Note: the PDK is modified. The flow below ran on ASAP7 with modified .lib files, in which the cells' delays, pin capacitances and power were randomly rescaled. The results are therefore not those of the original ASAP7. The other PDK files (.lef, .gds, wire RC) are unchanged.

<file path="src/rtl/sm83_regfile_port.sv">
// sm83_regfile_port: debug-side accessor that dumps the SM83 architectural
// register state as a 14-byte stream or restores it from one.
// Stream order: IR, IE, A, F, B, C, D, E, H, L, SPH, SPL, PCH, PCL.

package sm83_pkg;

    typedef enum logic [2:0] {
        REG_B = 3'd0,
        REG_C = 3'd1,
        REG_D = 3'd2,
        REG_E = 3'd3,
        REG_H = 3'd4,
        REG_L = 3'd5
    } gp_r8_sel_t;

    typedef struct packed {
        logic ir;
        logic ie;
        logic a;
        logic f;
        logic gp8;
        logic gp16;
        logic sp;
        logic pc;
    } reg_wen_vec_t;

endpackage

module sm83_regfile_port
    import sm83_pkg::*;
(
    input  logic         clk,
    input  logic         rst,

    input  logic         cmd_valid,
    output logic         cmd_ready,
    input  logic         cmd_op,
    output logic         busy,
    output logic         done,

    output logic [7:0]   tx_data,
    output logic         tx_valid,
    input  logic         tx_ready,

    input  logic [7:0]   rx_data,
    input  logic         rx_valid,
    output logic         rx_ready,

    input  logic [7:0]   rf_r_ir,
    input  logic [7:0]   rf_r_ie,
    input  logic [7:0]   rf_r_a,
    input  logic [7:0]   rf_r_f,
    input  logic [7:0]   rf_r8_gp,
    input  logic [15:0]  rf_r_sp,
    input  logic [15:0]  rf_r_pc,
    output gp_r8_sel_t   rf_r_sel8_gp,

    output reg_wen_vec_t rf_wen,
    output gp_r8_sel_t   rf_w_sel8_gp,
    output logic [7:0]   rf_wdata8,
    output logic [15:0]  rf_wdata16
);

    typedef enum logic [1:0] {
        S_IDLE = 2'd0,
        S_DUMP = 2'd1,
        S_LOAD = 2'd2
    } state_t;

    state_t      state_q;
    state_t      state_d;
    logic [3:0]  idx_q;
    logic [7:0]  hi_hold_q;
    logic        load_done_q;
    logic        cmd_fire;
    logic        tx_fire;
    logic        rx_fire;

    // Stream index 4..9 maps onto the 8-bit GP registers B..L.
    function automatic gp_r8_sel_t gp_sel(input logic [3:0] i);
        case (i)
            4'd5:    return REG_C;
            4'd6:    return REG_D;
            4'd7:    return REG_E;
            4'd8:    return REG_H;
            4'd9:    return REG_L;
            default: return REG_B;
        endcase
    endfunction

    // State register
    always_ff @(posedge clk) begin
        if (rst) begin
            state_q <= S_IDLE;
        end else begin
            state_q <= state_d;
        end
    end

    // Next-state, handshakes and status outputs.
    // The load completion is registered so done lines up with the PC strobe;
    // busy stays high through that trailing cycle after the FSM is back in IDLE.
    always_comb begin
        state_d   = state_q;
        tx_valid  = 1'b0;
        rx_ready  = 1'b0;
        cmd_fire  = 1'b0;
        tx_fire   = 1'b0;
        rx_fire   = 1'b0;
        done      = load_done_q;
        busy      = (state_q != S_IDLE) || load_done_q;
        cmd_ready = !busy;
        case (state_q)
            S_IDLE: begin
                cmd_fire = cmd_valid && !load_done_q;
                if (cmd_fire) begin
                    state_d = cmd_op ? S_LOAD : S_DUMP;
                end
            end
            S_DUMP: begin
                tx_valid = 1'b1;
                tx_fire  = tx_ready;
                if (tx_ready && (idx_q == 4'd13)) begin
                    state_d = S_IDLE;
                    done    = 1'b1;
                end
            end
            S_LOAD: begin
                rx_ready = 1'b1;
                rx_fire  = rx_valid;
                if (rx_valid && (idx_q == 4'd13)) begin
                    state_d = S_IDLE;
                end
            end
            default: begin
                state_d = S_IDLE;
            end
        endcase
    end

    // Dump path: combinational byte mux over the register-file read ports
    always_comb begin
        tx_data      = '0;
        rf_r_sel8_gp = REG_B;
        if (state_q == S_DUMP) begin
            rf_r_sel8_gp = gp_sel(idx_q);
            case (idx_q)
                4'd0:    tx_data = rf_r_ir;
                4'd1:    tx_data = rf_r_ie;
                4'd2:    tx_data = rf_r_a;
                4'd3:    tx_data = rf_r_f;
                4'd4, 4'd5, 4'd6, 4'd7, 4'd8, 4'd9:
                         tx_data = rf_r8_gp;
                4'd10:   tx_data = rf_r_sp[15:8];
                4'd11:   tx_data = rf_r_sp[7:0];
                4'd12:   tx_data = rf_r_pc[15:8];
                4'd13:   tx_data = rf_r_pc[7:0];
                default: tx_data = '0;
            endcase
        end
    end

    // Index, high-byte hold and registered single-cycle write strobes
    always_ff @(posedge clk) begin
        if (rst) begin
            idx_q        <= '0;
            hi_hold_q    <= '0;
            rf_wen       <= '0;
            rf_w_sel8_gp <= REG_B;
            rf_wdata8    <= '0;
            rf_wdata16   <= '0;
            load_done_q  <= 1'b0;
        end else begin
            rf_wen      <= '0;
            load_done_q <= 1'b0;
            if (cmd_fire) begin
                idx_q <= '0;
            end
            if (tx_fire) begin
                idx_q <= idx_q + 4'd1;
            end
            if (rx_fire) begin
                idx_q <= idx_q + 4'd1;
                case (idx_q)
                    4'd0: begin
                        rf_wen.ir <= 1'b1;
                        rf_wdata8 <= rx_data;
                    end
                    4'd1: begin
                        rf_wen.ie <= 1'b1;
                        rf_wdata8 <= rx_data;
                    end
                    4'd2: begin
                        rf_wen.a  <= 1'b1;
                        rf_wdata8 <= rx_data;
                    end
                    4'd3: begin
                        rf_wen.f  <= 1'b1;
                        rf_wdata8 <= {rx_data[7:4], 4'h0};
                    end
                    4'd4, 4'd5, 4'd6, 4'd7, 4'd8, 4'd9: begin
                        rf_wen.gp8   <= 1'b1;
                        rf_w_sel8_gp <= gp_sel(idx_q);
                        rf_wdata8    <= rx_data;
                    end
                    4'd10, 4'd12: begin
                        hi_hold_q <= rx_data;
                    end
                    4'd11: begin
                        rf_wen.sp  <= 1'b1;
                        rf_wdata16 <= {hi_hold_q, rx_data};
                    end
                    4'd13: begin
                        rf_wen.pc   <= 1'b1;
                        rf_wdata16  <= {hi_hold_q, rx_data};
                        load_done_q <= 1'b1;
                    end
                    default: begin
                    end
                endcase
            end
        end
    end

endmodule

</file>
<file path="config.mk">
export PLATFORM = asap7
export DESIGN_NAME = sm83_regfile_port
export DESIGN_NICKNAME = d
export VERILOG_FILES = /design/src/rtl/sm83_regfile_port.sv
export SDC_FILE = /design/constraint.sdc
export NUM_CORES = 1
export LEC_CHECK = 0
export BUFFER_PORTS_ARGS = -buffer_cell BUFx2_ASAP7_75t_R
export CAP_MARGIN = 30
export CORE_MARGIN = 2.5
export CORE_UTILIZATION = 50
export CORNER = TC
export CTS_BUF_LIST = BUFx4_ASAP7_75t_R BUFx8_ASAP7_75t_R
export DETAILED_ROUTE_END_ITERATION = 8
export PLACE_DENSITY = 0.83
export SLEW_MARGIN = 20
export SYNTH_ARGS = -nofsm -noshare
export SYNTH_HDL_FRONTEND = slang
export SYNTH_SLANG_ARGS = --single-unit
export TC_NLDM_LIB_FILES = /design/modified/asap7sc7p5t_AO_RVT_TT_nldm_211120.lib /design/modified/asap7sc7p5t_INVBUF_RVT_TT_nldm_220122.lib /design/modified/asap7sc7p5t_OA_RVT_TT_nldm_211120.lib /design/modified/asap7sc7p5t_SIMPLE_RVT_TT_nldm_211120.lib /design/modified/asap7sc7p5t_SEQ_RVT_TT_nldm_220123.lib
</file>
<file path="constraint.sdc">
# times in ps, capacitances in fF
create_clock -name clk -period 370 [get_ports clk]
set_input_delay 55.5 -clock clk [delete_from_list [all_inputs] [get_ports clk]]
set_output_delay 55.5 -clock clk [all_outputs]
set_load 0.5 [all_outputs]
</file>
<file path="asap7_excerpts/config.mk">
# Some lines of asap7/config.mk
# The design's config.mk overrides what is set with ?=.
export DONT_USE_CELLS          = *x1p*_ASAP7* *xp*_ASAP7*
export DONT_USE_CELLS          += SDF* ICG*
export IO_PLACER_H             ?= M4
export IO_PLACER_V             ?= M5
export PLACE_DENSITY ?= 0.60
export MIN_ROUTING_LAYER       ?= M2
export MIN_CLK_ROUTING_LAYER   ?= M4
export MAX_ROUTING_LAYER       ?= M7
</file>
<file path="asap7_excerpts/tech.lef">
# Some lines of asap7/lef/asap7_tech_1x_201209.lef
LAYER M2
  TYPE ROUTING ;
  DIRECTION HORIZONTAL ;
  WIDTH 0.018 ;
  PITCH 0.045 0.036 ;
END M2
LAYER M3
  TYPE ROUTING ;
  DIRECTION VERTICAL ;
  PITCH 0.036 ;
  WIDTH 0.018 ;
END M3
LAYER M4
  TYPE ROUTING ;
  DIRECTION HORIZONTAL ;
  PITCH 0.048 ;
  WIDTH 0.024 ;
END M4
LAYER M5
  TYPE ROUTING ;
  DIRECTION VERTICAL ;
  PITCH 0.048 ;
  WIDTH 0.024 ;
END M5
LAYER M6
  TYPE ROUTING ;
  DIRECTION HORIZONTAL ;
  PITCH 0.064 ;
  WIDTH 0.032 ;
END M6
LAYER M7
  TYPE ROUTING ;
  DIRECTION VERTICAL ;
  PITCH 0.064 ;
  WIDTH 0.032 ;
  TYPE ROUTING ;
  DIRECTION VERTICAL ;
END M7
# Some lines of asap7/lef/asap7sc7p5t_28_R_1x_220121a.lef
SITE asap7sc7p5t
  CLASS CORE ;
  SIZE 0.054 BY 0.270 ;
END asap7sc7p5t
</file>
<file path="asap7_excerpts/setRC.tcl">
# Some lines of asap7/setRC.tcl
# kohm/um and fF/um, for estimates until the routed wires are extracted.
set_layer_rc -layer M2 -resistance 4.62311E-02 -capacitance 1.84542E-01
set_layer_rc -layer M3 -resistance 3.63251E-02 -capacitance 1.53955E-01
set_layer_rc -layer M4 -resistance 2.03083E-02 -capacitance 1.89434E-01
set_layer_rc -layer M5 -resistance 1.93005E-02 -capacitance 1.71593E-01
set_layer_rc -layer M6 -resistance 1.18619E-02 -capacitance 1.76146E-01
set_layer_rc -layer M7 -resistance 1.25311E-02 -capacitance 1.47030E-01
set_wire_rc -signal -resistance 3.23151E-02 -capacitance 1.73323E-01
set_wire_rc -clock -resistance 5.13971E-02 -capacitance 1.44549E-01
</file>
<file path="asap7_excerpts/modified/cells.lib">
/* Modified .lib (not the original ASAP7 values) */
/* An excerpt, not the whole library; the values are the modified ones that the flow read. It holds,
   for a selection of cell families, the type with the most total area after synthesis (run 1). It
   also covers part of the worst setup path after synthesis (run 1). Delay tables are given for some
   arcs of that path, cut to the rows and columns near its slews and loads. Of an arc's conditions,
   only those that set its delay on the path are kept. The other tables are samples, cut to their
   first index points. All files have the units and conditions of the first. Other cells, attributes
   and tables are omitted. */
/* /design/modified/asap7sc7p5t_AO_RVT_TT_nldm_211120.lib (modified) */
library (asap7sc7p5t_AO_RVT_TT_nldm_211120) {
  delay_model : table_lookup;
  capacitive_load_unit (1,ff);
  leakage_power_unit : "1pW";
  time_unit : "1ps";
  voltage_unit : "1V";
  nom_voltage : 0.7;
  lu_table_template (delay_template_7x7_x1) {
    variable_1 : input_net_transition;
    variable_2 : total_output_net_capacitance;
  }
  power_lut_template (power_template_7x7_x1) {
    variable_1 : input_transition_time;
    variable_2 : total_output_net_capacitance;
  }
  cell (AO222x2_ASAP7_75t_R) {
    area : 0.17496;
    leakage_power () {
      value : 231.762;
    }
    pin (Y) {
      direction : output;
      function : "(A1 * A2) + (B1 * B2) + (C1 * C2)";
      timing () {
        related_pin : "A2";
        timing_sense : positive_unate;
        timing_type : combinational;
        when : "(A1 * B1 * !B2 * C1 * !C2)";
        cell_fall (delay_template_7x7_x1) {
          index_1 ("10, 20");
          index_2 ("1.44, 2.88, 5.76");
          values ( \
            "38.5936, 42.4216, 48.3923", \
            "40.523, 44.3364, 50.3479" \
          );
        }
      }
      internal_power () {
        related_pin : "C2";
        when : "(!A1 * !A2 * !B1 * !B2 * C1)";
        rise_power (power_template_7x7_x1) {
          index_1 ("5, 10, 20");
          index_2 ("1.44, 2.88");
          values ( \
            "0.170389, 0.177759", \
            "0.16827, 0.175299", \
            "0.159815, 0.164883" \
          );
        }
      }
    }
    pin (A1) {
      direction : input;
      capacitance : 0.526041;
    }
    pin (A2) {
      direction : input;
      capacitance : 0.494079;
    }
    pin (B1) {
      direction : input;
      capacitance : 0.522622;
    }
    pin (B2) {
      direction : input;
      capacitance : 0.479084;
    }
    pin (C1) {
      direction : input;
      capacitance : 0.565578;
    }
    pin (C2) {
      direction : input;
      capacitance : 0.523956;
    }
  }
}
/* /design/modified/asap7sc7p5t_INVBUF_RVT_TT_nldm_220122.lib (modified) */
library (asap7sc7p5t_INVBUF_RVT_TT_nldm_211120) {
  lu_table_template (delay_template_7x7_x1) {
    variable_1 : input_net_transition;
    variable_2 : total_output_net_capacitance;
  }
  cell (BUFx2_ASAP7_75t_R) {
    area : 0.0729;
    leakage_power () {
      value : 166.44;
    }
    pin (Y) {
      direction : output;
      function : "A";
    }
    pin (A) {
      direction : input;
      capacitance : 0.454137;
    }
  }
  cell (BUFx3_ASAP7_75t_R) {
    area : 0.08748;
    pin (Y) {
      direction : output;
      function : "A";
      timing () {
        related_pin : "A";
        timing_sense : positive_unate;
        timing_type : combinational;
        cell_fall (delay_template_7x7_x1) {
          index_1 ("10, 20, 40");
          index_2 ("2.88, 5.76, 11.52");
          values ( \
            "16.0418, 18.9724, 24.177", \
            "18.9044, 21.8188, 26.8914", \
            "23.8349, 26.846, 32.0699" \
          );
        }
      }
    }
    pin (A) {
      direction : input;
      capacitance : 0.535152;
    }
  }
  cell (INVx1_ASAP7_75t_R) {
    area : 0.04374;
    leakage_power () {
      value : 65.4833;
    }
    pin (Y) {
      direction : output;
      function : "!A";
      timing () {
        related_pin : "A";
        timing_sense : negative_unate;
        timing_type : combinational;
        cell_rise (delay_template_7x7_x1) {
          index_1 ("5, 10, 20");
          index_2 ("0.72, 1.44");
          values ( \
            "7.94322, 11.3174", \
            "10.0043, 13.3583", \
            "13.3322, 17.5589" \
          );
        }
      }
    }
    pin (A) {
      direction : input;
      capacitance : 0.681921;
    }
  }
}
/* /design/modified/asap7sc7p5t_OA_RVT_TT_nldm_211120.lib (modified) */
library (asap7sc7p5t_OA_RVT_TT_nldm_211120) {
  lu_table_template (delay_template_7x7_x1) {
    variable_1 : input_net_transition;
    variable_2 : total_output_net_capacitance;
  }
  power_lut_template (power_template_7x7_x1) {
    variable_1 : input_transition_time;
    variable_2 : total_output_net_capacitance;
  }
  cell (OA211x2_ASAP7_75t_R) {
    area : 0.11664;
    leakage_power () {
      value : 163.199;
    }
    pin (Y) {
      direction : output;
      function : "(A1 * B * C) + (A2 * B * C)";
      internal_power () {
        related_pin : "C";
        when : "(!A1 * A2 * B)";
        rise_power (power_template_7x7_x1) {
          index_1 ("5, 10, 20");
          index_2 ("1.44, 2.88, 5.76");
          values ( \
            "0.237186, 0.244977, 0.254931", \
            "0.234702, 0.242668, 0.253306", \
            "0.232933, 0.240288, 0.250286" \
          );
        }
      }
    }
    pin (A1) {
      direction : input;
      capacitance : 0.561306;
    }
    pin (A2) {
      direction : input;
      capacitance : 0.594444;
    }
    pin (B) {
      direction : input;
      capacitance : 0.452884;
    }
    pin (C) {
      direction : input;
      capacitance : 0.465122;
    }
  }
  cell (OA31x2_ASAP7_75t_R) {
    area : 0.2187;
    pin (Y) {
      direction : output;
      function : "(A1 * B1) + (A2 * B1) + (A3 * B1)";
      timing () {
        related_pin : "A2";
        timing_sense : positive_unate;
        timing_type : combinational;
        cell_fall (delay_template_7x7_x1) {
          index_1 ("10, 20");
          index_2 ("1.44, 2.88, 5.76");
          values ( \
            "28.663, 32.6952, 39.3287", \
            "31.4464, 35.4717, 42.1225" \
          );
        }
      }
    }
    pin (A1) {
      direction : input;
      capacitance : 1.01402;
    }
    pin (A2) {
      direction : input;
      capacitance : 1.01926;
    }
    pin (A3) {
      direction : input;
      capacitance : 1.22319;
    }
    pin (B1) {
      direction : input;
      capacitance : 0.57707;
    }
  }
}
/* /design/modified/asap7sc7p5t_SIMPLE_RVT_TT_nldm_211120.lib (modified) */
library (asap7sc7p5t_SIMPLE_RVT_TT_nldm_211120) {
  lu_table_template (delay_template_7x7_x1) {
    variable_1 : input_net_transition;
    variable_2 : total_output_net_capacitance;
  }
  cell (AND2x2_ASAP7_75t_R) {
    area : 0.08748;
    pin (Y) {
      direction : output;
      function : "(A * B)";
      timing () {
        related_pin : "A";
        timing_sense : positive_unate;
        timing_type : combinational;
        cell_fall (delay_template_7x7_x1) {
          index_1 ("5, 10");
          index_2 ("2.88, 5.76, 11.52");
          values ( \
            "25.2051, 31.0017, 41.5742", \
            "27.1995, 32.9128, 43.6022" \
          );
        }
      }
      timing () {
        related_pin : "B";
        timing_sense : positive_unate;
        timing_type : combinational;
        cell_fall (delay_template_7x7_x1) {
          index_1 ("5, 10, 20, 40");
          index_2 ("1.44, 2.88, 5.76");
          values ( \
            "20.7183, 24.0913, 29.866", \
            "22.5607, 25.9524, 31.7239", \
            "26.566, 29.9357, 35.7231", \
            "33.6075, 37.0941, 42.8637" \
          );
        }
      }
    }
    pin (A) {
      direction : input;
      capacitance : 0.531659;
    }
    pin (B) {
      direction : input;
      capacitance : 0.578954;
    }
  }
  cell (AND3x1_ASAP7_75t_R) {
    area : 0.08748;
    leakage_power () {
      value : 126.958;
    }
    pin (Y) {
      direction : output;
      function : "(A * B * C)";
    }
    pin (A) {
      direction : input;
      capacitance : 0.648731;
    }
    pin (B) {
      direction : input;
      capacitance : 0.608317;
    }
    pin (C) {
      direction : input;
      capacitance : 0.607519;
    }
  }
  cell (NAND2x1_ASAP7_75t_R) {
    area : 0.08748;
    leakage_power () {
      value : 130.467;
    }
    pin (Y) {
      direction : output;
      function : "(!A) + (!B)";
      timing () {
        related_pin : "A";
        timing_sense : negative_unate;
        timing_type : combinational;
        cell_rise (delay_template_7x7_x1) {
          index_1 ("5, 10, 20");
          index_2 ("0.72, 1.44, 2.88");
          values ( \
            "10.7922, 13.875, 19.8877", \
            "12.5762, 15.7602, 21.7528", \
            "16.3807, 19.5047, 25.5716" \
          );
        }
      }
    }
    pin (A) {
      direction : input;
      capacitance : 1.19812;
    }
    pin (B) {
      direction : input;
      capacitance : 1.1983;
    }
  }
  cell (NOR3x1_ASAP7_75t_R) {
    area : 0.16038;
    leakage_power () {
      value : 115.234;
    }
    pin (Y) {
      direction : output;
      function : "(!A * !B * !C)";
      timing () {
        related_pin : "A";
        timing_sense : negative_unate;
        timing_type : combinational;
        cell_rise (delay_template_7x7_x1) {
          index_1 ("5, 10");
          index_2 ("0.72, 1.44, 2.88");
          values ( \
            "8.33865, 11.0575, 16.3388", \
            "9.56419, 12.3584, 17.6005" \
          );
        }
      }
    }
    pin (A) {
      direction : input;
      capacitance : 1.51322;
    }
    pin (B) {
      direction : input;
      capacitance : 1.46994;
    }
    pin (C) {
      direction : input;
      capacitance : 1.42048;
    }
  }
  cell (OR2x2_ASAP7_75t_R) {
    area : 0.08748;
    leakage_power () {
      value : 229.785;
    }
    pin (Y) {
      direction : output;
      function : "(A) + (B)";
      timing () {
        related_pin : "A";
        timing_sense : positive_unate;
        timing_type : combinational;
        cell_rise (delay_template_7x7_x1) {
          index_1 ("5, 10");
          index_2 ("1.44, 2.88, 5.76");
          values ( \
            "18.6901, 22.0981, 28.1946", \
            "20.4722, 23.8963, 29.9956" \
          );
        }
      }
    }
    pin (A) {
      direction : input;
      capacitance : 0.450978;
    }
    pin (B) {
      direction : input;
      capacitance : 0.46348;
    }
  }
  cell (TIELOx1_ASAP7_75t_R) {
    area : 0.04374;
    leakage_power () {
      value : 2.48338;
    }
    pin (L) {
      direction : output;
      function : "0";
    }
  }
  cell (XNOR2x2_ASAP7_75t_R) {
    area : 0.16038;
    leakage_power () {
      value : 300.402;
    }
    pin (Y) {
      direction : output;
      function : "(A * B) + (!A * !B)";
      timing () {
        related_pin : "A";
        timing_sense : positive_unate;
        timing_type : combinational;
        when : "B";
        cell_rise (delay_template_7x7_x1) {
          index_1 ("5, 10, 20");
          index_2 ("1.44, 2.88");
          values ( \
            "31.9521, 37.3444", \
            "33.6367, 39.0284", \
            "36.917, 42.2908" \
          );
        }
      }
    }
    pin (A) {
      direction : input;
      capacitance : 0.836483;
    }
    pin (B) {
      direction : input;
      capacitance : 0.808699;
    }
  }
}
/* /design/modified/asap7sc7p5t_SEQ_RVT_TT_nldm_220123.lib (modified) */
library (asap7sc7p5t_SEQ_RVT_TT_nldm_220123) {
  lu_table_template (delay_template_7x7) {
    variable_1 : input_net_transition;
    variable_2 : total_output_net_capacitance;
  }
  power_lut_template (passive_power_template_7x1) {
    variable_1 : input_transition_time;
  }
  cell (DFFHQNx1_ASAP7_75t_R) {
    area : 0.2916;
    leakage_power () {
      value : 250.413;
    }
    pin (QN) {
      direction : output;
      function : "IQN";
      timing () {
        related_pin : "CLK";
        timing_sense : non_unate;
        timing_type : rising_edge;
        cell_fall (delay_template_7x7) {
          index_1 ("5, 10");
          index_2 ("1.44, 2.88, 5.76");
          values ( \
            "49.1102, 57.1766, 69.2301", \
            "50.7955, 58.8626, 70.9165" \
          );
        }
      }
    }
    pin (CLK) {
      direction : input;
      capacitance : 0.555441;
      internal_power () {
        when : "(!D * !QN)";
        fall_power (passive_power_template_7x1) {
          index_1 ("5, 10, 20");
          values ( \
            "0.533668, 0.530477, 0.524991" \
          );
        }
      }
    }
    pin (D) {
      direction : input;
      capacitance : 0.653822;
    }
    ff (IQN,IQNN) {
      clocked_on : "CLK";
      next_state : "!D";
    }
  }
}
</file>
Results with the modified .lib:
Use of the excerpt's cells after synthesis (run 1)
{"cell": "DFFHQNx1", "count": 48, "total_area_um2": 13.997}
{"cell": "OA211x2", "count": 33, "total_area_um2": 3.849}
{"cell": "AO222x2", "count": 12, "total_area_um2": 2.100}
{"cell": "AND3x1", "count": 21, "total_area_um2": 1.837}
{"cell": "NAND2x1", "count": 20, "total_area_um2": 1.750}
{"cell": "INVx1", "count": 39, "total_area_um2": 1.706}
{"cell": "AND2x2", "count": 18, "total_area_um2": 1.575}
{"cell": "OA31x2", "count": 5, "total_area_um2": 1.094}
{"cell": "OR2x2", "count": 12, "total_area_um2": 1.050}
{"cell": "BUFx2", "count": 13, "total_area_um2": 0.948}
{"cell": "NOR3x1", "count": 3, "total_area_um2": 0.481}
{"cell": "BUFx3", "count": 4, "total_area_um2": 0.350}
{"cell": "XNOR2x2", "count": 1, "total_area_um2": 0.160}
{"cell": "TIELOx1", "count": 1, "total_area_um2": 0.044}
{"cell": "types not in the excerpt (21)", "count": 73, "total_area_um2": 8.311}
{"cell": "total", "count": 303, "total_area_um2": 39.249}

Cell delays on the worst setup path before layout (run 1)
OpenSTA, ideal clock, no wires.
{"block": "synth_path_start", "path_type": "reg-to-output", "launch_clk_at_ps": 0.0}
{"cell": "DFFHQNx1", "pins": "CLK to QN", "edges": "rise to fall", "input_transition_ps": 0.0, "output_load_fF": 1.99, "arc_delay_ps": 50.5, "t_out_ps": 50.5}
{"cell": "BUFx12f", "pins": "A to Y", "edges": "fall to fall", "input_transition_ps": 27.9, "output_load_fF": 11.59, "arc_delay_ps": 20.6, "t_out_ps": 71.1}
{"cell": "AND2x2", "pins": "A to Y", "edges": "fall to fall", "input_transition_ps": 9.9, "output_load_fF": 3.46, "arc_delay_ps": 28.3, "t_out_ps": 99.4}
{"cell": "AND2x2", "pins": "B to Y", "edges": "fall to fall", "input_transition_ps": 18.0, "output_load_fF": 2.28, "arc_delay_ps": 27.8, "t_out_ps": 127.2}
{"cell": "AO21x1", "pins": "B to Y", "edges": "fall to fall", "input_transition_ps": 13.9, "output_load_fF": 2.51, "arc_delay_ps": 25.8, "t_out_ps": 153.0}
{"cell": "BUFx3", "pins": "A to Y", "edges": "fall to fall", "input_transition_ps": 18.3, "output_load_fF": 6.22, "arc_delay_ps": 21.7, "t_out_ps": 174.7}
{"cell": "AO222x2", "pins": "A2 to Y", "edges": "fall to fall", "input_transition_ps": 14.5, "output_load_fF": 1.02, "arc_delay_ps": 38.3, "t_out_ps": 213.1}
{"cell": "OA31x2", "pins": "A2 to Y", "edges": "fall to fall", "input_transition_ps": 12.3, "output_load_fF": 0.50, "arc_delay_ps": 26.7, "t_out_ps": 239.7}
{"block": "synth_path_end", "arrival_time_ps": 239.7, "required_time_ps": 314.5, "path_slack_ps": 74.8}

Results with the modified .lib:
==> impl_metrics.yaml, run 1 <==
synth:
  synth-seq-area-share: 0.357
  yosysTopAreaCell: "DFFHQNx1"
  ys.flop_type: "DFFHQNx1"
  yosysUniqueCellTypes: 35
  synth_area_per_cell_um2: 0.130
  ys_top_cells_by_area: "DFFHQNx1, OA211x2, AO222x2, AND3x1, NAND2x1"
  ys_warn_count: 1
  synth_seq_cells: 48
  netlist_area_um2: 39.2
  synth.top_cell.area_share: 0.357
  async_flop_share: 0
  synthCells: 303
  syn_nets: 389
critical_path:
  endpoint_kind: "output pin"
  ff2ff_path_depth: 6
  path_class: "flip-flop to output pin"
  r2r_slack_ps: 72
  arrival_ps: 301
  crit_fanout: 18
  worstReg2RegEnd: "rf_wdata16[12]$_SDFFE_PP0P_"
  r2r_start: "state_q[1]$_SDFFE_PP0P_"
  cp.required_ps: 315
  critPathLaunchType: "flip-flop"
timing:
  setup_tns_ps: 0
  hold_violations: 0
  fin_ws_ps: 13.9
  worstMarginPinSlew_ps: 79.3
  fin_skew_ps: 3.13
  setup_viol: 0
  max_freq_ghz: 2.81
  period_needed_ps: 356
  post-route-period-util: 0.962
  rsz0062_at_grt: "false"
  slew_viol_final: 0
  maxSlewHeadroom: 0.752
route:
  drtIter0Drc: 164
  via_count: 3598
  drc: 0
  wl_um: 1210
  wire_per_inst_um: 2.44
  vias_per_cell: 7.24
  firstDrtPassIters: 4
  ant_nets: 0
worst_hold_path:
  worstHoldPathCells: 2
  whs_endpoint: "idx_q[3]$_SDFFE_PP0P_"
  hp-class: "primary input to flip-flop"
  hold_path_startpoint: "rst"
global_routing:
  grt_use_total: 0.0737
  overflow: 0
  grt_max_degree: 28
  grt_pass1_vias: 3450
  grt_pass1_wl_um: 1820
power:
  power.share.switching: 0.246
  power.density_nw_per_um2: 6220
  clkPwrFrac: 0.337
  p_switching_mw: 0.0771
  ir_worst_vdd_mv: 2.13
  p_comb_frac: 0.197
  p_int_mw: 0.236
  seq_power_share: 0.465
  leakage_nw: 60.8
clock_tree:
  htreeDepth: 2
  cts_hold_buf: 0
  numCtsBuffers: 5
  clock_path_buffers: 2
  cts_tree: "built"
  clock_latency_ps: 45
  root_buffer: "BUFx4"
  cts.sinks: 48
  clk_pin_slew_worst_paths_ps: 23
cells_and_area:
  final_common_cell: "BUFx2"
  layout.nets: 518
  diodes: 0
  multi_input_area_um2: 21.0
  nFillCells: 434
  synthToLayoutAreaGrowth_pct: 28.5
  layout.area.seq_um2: 14.0
  final_cell_mix: "BUFx2, DFFHQNx1, INVx1"
  drive_above_1_share: 0.607
die:
  io_pins: 137
  rows: 32
  initial_core_util: 0.516
  die_area_um2: 192
  die-width_um: 13.9
  core_um2: 76.0
  die_h_um: 13.9
placement:
  dp_hpwl_um: 1010
  gp_congestion: 0.616
  port_buffers: 135
  dpl_worst_slack_ps: 42.1
outcome:
  status: "completed"
run:
  max_cap_violations: 0
[power groups by stage]
stage | combinational [mW] | clock, mW | sequential [mW]
after detailed placement | 0.0617 | 0 | 0.152
final | 0.0618 | 0.106 | 0.146
after CTS | 0.0618 | 0.106 | 0.146
after global routing | 0.0643 | 0.111 | 0.146
after floorplan | 0.0319 | 0 | 0.151
after global placement | 0.0614 | 0 | 0.152
[area by class of cell]
| class | instances | area share |
|---|---|---|
| Clock buffer | 6 | 0.0121 |
| Tie cell | 1 | 0.000867 |
| Tap cell | 64 | 0.0370 |
| Multi-Input combinational cell | 188 | 0.416 |
| Sequential cell | 48 | 0.278 |
| Timing Repair Buffer | 145 | 0.212 |
| Inverter | 43 | 0.0405 |
| Clock inverter | 2 | 0.00289 |
[synthesized netlist by cell type, types with 4 or more instances]
cell and number:
AND3x1 21, AND2x2 18, OR2x2 12, BUFx2 13
OA21x2 16, AO21x1 5, AO222x2 12, BUFx3 4
OA211x2 33, NAND2x1 20, INVx1 39, AO22x1 4
DFFHQNx1 48, AO32x1 15, OA31x2 5, NOR2x1 4
[per-layer routing]
metal / track usage / wire [um] / vias to the layer above
M2: 0.134 / 356 / 1783
M3: 0.133 / 510 / 322
M4: 0.0376 / 163 / 143
M6: 0 / 0 / 0
M7: 0 / 0 / -
M5: 0.0615 / 183 / 2
M1: - / - / 1348
[through the flow]
step	power (mW)	hold slack [ps]	instance area, um2	instances	util
4_1_cts	0.314	19.4	50.3	496	0.662
3_3_place_gp	0.214	61.5	49.5	488	0.651
3_5_place_dp	0.214	61.7	49.5	488	0.651
6_report	0.314	20.0	50.4	497	0.663
2_1_floorplan	0.183	59.0	39.2	303	-
5_1_grt	0.321	19.8	50.4	497	0.663
[worst max path at each step]
stage	startpoint	to	slack, ps	cells past startpoint
floorplan	idx_q[1]$_SDFFE_PP0P_	tx_data[0]	75	7
global placement	idx_q[3]$_SDFFE_PP0P_	tx_data[5]	46	6
detailed placement	idx_q[3]$_SDFFE_PP0P_	tx_data[3]	42	6
CTS	idx_q[3]$_SDFFE_PP0P_	tx_data[5]	5	6
global route	idx_q[3]$_SDFFE_PP0P_	tx_data[5]	4	6
finish	idx_q[1]$_SDFFE_PP0P_	tx_data[3]	14	7
[flip-flops by register name, summed over array words and instances, names as in the netlist]
signal        count
rf_w_sel8_gp      3
idx_q             4
rf_wdata16       16
load_done_q       1
state_q           2
hi_hold_q         8
rf_wdata8         8
rf_wen            6
[critical path: stages (launching register included)]
cell	delay, ps
DFFHQNx1	55
BUFx3	32
INVx8	16
AND4x2	35
AO222x2	40
AO221x1	27
OA21x2	27
BUFx2	15
[kinds of logic after synthesis]
logic type	synth area share
DFF	0.357
and+or+nand+nor	0.207
buffers and inverters	0.108
xor gates and xnor gates	0.00409
other	0.00111
AOI/OAI and AO/OA	0.324
[repair_timing]
| action | CTS | global route |
|---|---|---|
| endpoints found under the setup margin | 4 | 7 |
| setup buffers | 0 | 1 |
| resized for setup | 2 | 1 |
(Power assumes the default switching activity.)
==> run 2: changes to the inputs <==
Settings changed: REMOVE_ABC_BUFFERS set to 1.
Results with the modified .lib:
==> run 2 against run 1 <==
  * Register-to-register slack got worse by 5 ps
  * Combinational power fell by 1%
  * Core utilization decreased by 0.13 points
  * Total power down 0.30%
  * Sequential power about the same
  * Critical path depth is the same
  * Worst setup slack better by 3.4 ps
  * Routed wire length decreased by 2.6%
  * Final area is 0.20% lower
  * Flip-flop and latch count unchanged
  * Non-clock buffer count is 1 lower
  * Critical endpoint is now tx_data[5]
  * Largest cell class unchanged
==> impl_metrics.yaml, run 2 (synthesized netlist as in run 1, its figures left out) <==
outcome:
  status: "completed"
timing:
  rsz0062_at_grt: "false"
  slew_viol_final: 0
  post-route-period-util: 0.953
  hold_violations: 0
  worstMarginPinSlew_ps: 93.4
  fin_skew_ps: 3.41
  max_freq_ghz: 2.84
  setup_tns_ps: 0
  period_needed_ps: 353
  maxSlewHeadroom: 0.708
  setup_viol: 0
clock_tree:
  cts_tree: "built"
  cts.sinks: 48
  clock_latency_ps: 45
  clk_pin_slew_worst_paths_ps: 23
  clock_path_buffers: 2
  htreeDepth: 2
  cts_hold_buf: 0
  numCtsBuffers: 5
  root_buffer: "BUFx4"
global_routing:
  overflow: 0
  grt_max_degree: 35
  grt_pass1_wl_um: 1730
  grt_pass1_vias: 3189
  grt_use_total: 0.0710
power:
  ir_worst_vdd_mv: 1.93
  leakage_nw: 60.6
  power.density_nw_per_um2: 6210
cells_and_area:
  final_cell_mix: "BUFx2, DFFHQNx1, INVx1"
  drive_above_1_share: 0.604
  final_common_cell: "BUFx2"
  regMostFlops: "rf_wdata16"
  fin_util: 0.662
  largest_reg_flops: 16
  synthToLayoutAreaGrowth_pct: 28.2
  top_regs: "rf_wdata16 (16), hi_hold_q (8), rf_wdata8 (8)"
  layout.nets: 517
  diodes: 0
die:
  die-width_um: 13.9
  initial_core_util: 0.516
  rows: 32
  io_pins: 137
  core_um2: 76.0
  die_h_um: 13.9
  die_area_um2: 192
worst_hold_path:
  hp-class: "primary input to flip-flop"
  hold_path_startpoint: "rst"
route:
  drc: 0
  ant_nets: 0
  via_count: 3401
  m4WireLength_um: 314
  wl_m3_um: 459
  drt-m2-wl_um: 354
  wire_per_inst_um: 2.39
  vias_per_cell: 6.86
  firstDrtPassIters: 4
  wl_um: 1180
  drtIter0Drc: 112
critical_path:
  arrival_ps: 297
  endpoint_kind: "output pin"
  path_class: "flip-flop to output pin"
  critPathLaunchType: "flip-flop"
  r2r_start: "state_q[1]$_SDFFE_PP0P_"
  crit_start: "idx_q[0]$_SDFFE_PP0P_"
  cp.required_ps: 315
  crit_fanout: 9
placement:
  port_buffers: 135
  dp_hpwl_um: 985
  gp_congestion: 0.575
run:
  max_cap_violations: 0
## run 2: layout make-up
type	instances	area (um2)
tie cells	1	0.0437
multi-input cells	188	21.0
fillers	406	25.7
inverters	43	2.06
clock inverters	2	0.146
repair buffers	144	10.6
clock buffers	6	0.612
flip-flops and latches	48	14.0
well taps	64	1.87
## run 2: worst paths after layout
check                                               endpoint  slack (ps)  depth (start not counted)
worst min-delay path                   idx_q[3]$_SDFFE_PP0P_          24                          2
worst max register to register   rf_wdata16[11]$_SDFFE_PP0P_          68                          6
worst min register to register  rf_w_sel8_gp[2]$_SDFFE_PP0P_          61                          2
worst max-delay path                              tx_data[5]          17                          7
## run 2: metrics by stage
step / cells / hold slack [ps] / cell area (um2) / power (mW) / worst slack, ps
2_1_floorplan: 280 / 50.0 / 37.0 / 0.179 / 10.7
3_3_place_gp: 487 / 60.5 / 49.5 / 0.213 / 55.1
3_5_place_dp: 487 / 61.2 / 49.5 / 0.213 / 51.1
4_1_cts: 496 / 22.3 / 50.3 / 0.314 / 5.53
5_1_grt: 496 / 21.1 / 50.3 / 0.320 / 9.44
6_report: 496 / 23.6 / 50.3 / 0.313 / 17.3
## run 2: critical path, cell delays in order (launching register included)
cell	delay, ps
DFFHQNx1	48
BUFx3	23
AND2x2	35
AND3x2	36
AO222x2	39
AO221x1	28
OA21x2	27
BUFx2	15
## run 2: metal layers
metal	share of wire	vias up	track usage
M4	0.27	58	0.0944
M1	-	1346	-
M7	0	-	0
M3	0.39	308	0.119
M6	0	0	0
M5	0.046	2	0.0228
M2	0.30	1687	0.121
## run 2: power breakdown
part | leakage, nW | total (mW) | internal [mW] | switching, mW
clock | 1.07 | 0.105 | 0.0517 | 0.0538
sequential | 11.5 | 0.146 | 0.145 | 0.00128
combinational | 48.0 | 0.0612 | 0.0398 | 0.0214
## run 2: repair_timing
item | 4_1_cts | 5_1_grt
setup buffers | 1 | 0
gates resized for setup | 0 | 2
setup endpoints to repair | 1 | 2
==> run 3: changes to the inputs <==
Settings changed: CAP_MARGIN 30 to 20, CORE_UTILIZATION 50 to 49, CTS_BUF_LIST BUFx4_ASAP7_75t_R BUFx8_ASAP7_75t_R to unset, PLACE_DENSITY 0.83 to 0.82, SLEW_MARGIN 20 to 25.
Results with the modified .lib:
==> run 3 against run 2 <==
  * Routed wire length grew 2.5%
  * Non-clock buffer count is 2 higher
  * Total power increased by 8.7%
  * Clock skew grew 1.2 ps
  * Combinational power increased by 1%
  * Register-to-register slack is essentially flat
  * Sequential power hardly changed
  * Die area up 1.3%
  * Maximum frequency is 3.3% lower
  * Global-route usage increased by 0.21 points
  * Critical path type unchanged
  * Largest cell class unchanged
  * Largest power group unchanged
==> impl_metrics.yaml, run 3 (synthesized netlist as in run 1, its figures left out) <==
outcome:
  status: "completed"
cells_and_area:
  diodes: 0
  regMostFlops: "rf_wdata16"
  synthToLayoutAreaGrowth_pct: 29.3
  largest_reg_flops: 16
  drive_above_1_share: 0.606
  final_common_cell: "BUFx2"
  top_regs: "rf_wdata16 (16), hi_hold_q (8), rf_wdata8 (8)"
  layout.nets: 519
  final_cell_mix: "BUFx2, DFFHQNx1, INVx1"
route:
  drc: 0
  vias_per_cell: 6.95
  ant_nets: 0
  wl_um: 1210
  via_count: 3462
  wire_per_inst_um: 2.43
  drtIter0Drc: 81
  firstDrtPassIters: 4
timing:
  setup_viol: 0
  hold_violations: 0
  slew_viol_final: 0
  setup_tns_ps: 0
  period_needed_ps: 365
  fin_ws_ps: 5.44
  maxSlewHeadroom: 0.765
  rsz0062_at_grt: "false"
  fin_skew_ps: 4.63
  worstMarginPinSlew_ps: 75.3
  max_freq_ghz: 2.74
  post-route-period-util: 0.985
clock_tree:
  clk_pin_slew_worst_paths_ps: 38
  cts_hold_buf: 0
  cts.sinks: 48
  cts_tree: "built"
  root_buffer: "BUFx2"
  numCtsBuffers: 5
  clock_path_buffers: 2
  clock_latency_ps: 44
  htreeDepth: 2
power:
  leakage_nw: 61.5
  power.density_nw_per_um2: 6700
  ir_worst_vdd_mv: 2.94
die:
  die_area_um2: 195
  initial_core_util: 0.510
  die_h_um: 13.9
  rows: 32
  core_um2: 77.0
  die-width_um: 13.9
  io_pins: 137
critical_path:
  path_class: "flip-flop to output pin"
  ff2ff_path_depth: 6
  endpoint_kind: "output pin"
  crit_fanout: 9
  arrival_ps: 309
  critPathLaunchType: "flip-flop"
  worstReg2RegEnd: "rf_wdata16[9]$_SDFFE_PP0P_"
  cp.required_ps: 315
  r2r_slack_ps: 68
  r2r_start: "state_q[1]$_SDFFE_PP0P_"
global_routing:
  overflow: 0
  grt_max_degree: 29
  grt_pass1_vias: 3312
  grt_pass1_wl_um: 1810
  grt_use_total: 0.0731
placement:
  port_buffers: 135
  dpl_worst_slack_ps: 45.7
  dp_hpwl_um: 1020
  gp_congestion: 0.602
worst_hold_path:
  hold_path_startpoint: "rst"
  worstHoldPathCells: 2
  hp-class: "primary input to flip-flop"
  whs_endpoint: "rf_w_sel8_gp[2]$_SDFFE_PP0P_"
run:
  max_cap_violations: 0
==> run 3: changes by cell type in the layout (fill, tap and decap cells not counted), sizes merged <==
cell	previous run	this run
BUF	150	153
INV	45	44
==> run 3: how the worst max path moves through the flow <==
stage / cells after the start / to / slack (ps) / from
floorplan: 5 / tx_data[0] / 11 / idx_q[1]$_SDFFE_PP0P_
global placement: 6 / tx_data[3] / 49 / idx_q[3]$_SDFFE_PP0P_
detailed placement: 6 / tx_data[3] / 46 / idx_q[3]$_SDFFE_PP0P_
CTS: 6 / tx_data[5] / 4 / idx_q[3]$_SDFFE_PP0P_
global route: 6 / tx_data[5] / 0.3 / idx_q[3]$_SDFFE_PP0P_
finish: 6 / tx_data[5] / 5 / idx_q[3]$_SDFFE_PP0P_
==> run 3: per-layer routing <==
layer  vias up  GRT usage  wire length [um]  part of all wire
M2        1754      0.123               362              0.30
M4          47     0.0937               310              0.26
M5           0     0.0177                46             0.038
M3         311      0.130               493              0.41
M1        1350          -                 -                 -
M6           0          0                 0                 0
M7           -          0                 0                 0
==> run 3: cell type report <==
type | instances | area, um2
clock inverters | 1 | 0.0729
flip-flops and latches | 48 | 14.0
inverters | 43 | 2.04
fillers | 420 | 26.2
well taps | 64 | 1.87
clock buffers | 7 | 0.919
repair buffers | 146 | 10.8
multi-input cells | 188 | 21.0
tie cells | 1 | 0.0437
==> run 3: repair_timing <==
action	CTS	global route
setup endpoints to repair	2	2
setup buffers	0	1
resized for setup	2	0
==> run 3: where the power goes <==
group / internal, mW / switching, mW / total, mW / leakage, nW
logic: 0.0401 / 0.0217 / 0.0619 / 48.4
registers: 0.144 / 0.00135 / 0.145 / 11.5
clock network: 0.0776 / 0.0550 / 0.133 / 1.58
total: 0.262 / 0.0781 / 0.340 / 61.5
==> run 3: worst max-delay path, cell delays in order (launching register included) <==
cell and delay, ps:
DFFHQNx2 77, AND2x2 42, AND3x2 37, AO222x2 39, AO221x1 27, OA21x2 26, BUFx2 15
==> run 3: through the flow <==
step | cell area [um2] | instances | utilization | total power [mW] | hold WS, ps
floorplan | 37.0 | 280 | - | 0.179 | 50.0
global placement | 49.6 | 489 | 0.645 | 0.213 | 61.6
detailed placement | 49.6 | 489 | 0.645 | 0.214 | 62.5
CTS | 50.7 | 497 | 0.658 | 0.341 | 17.3
global route | 50.7 | 498 | 0.659 | 0.347 | 17.1
finish | 50.7 | 498 | 0.659 | 0.340 | 18.0
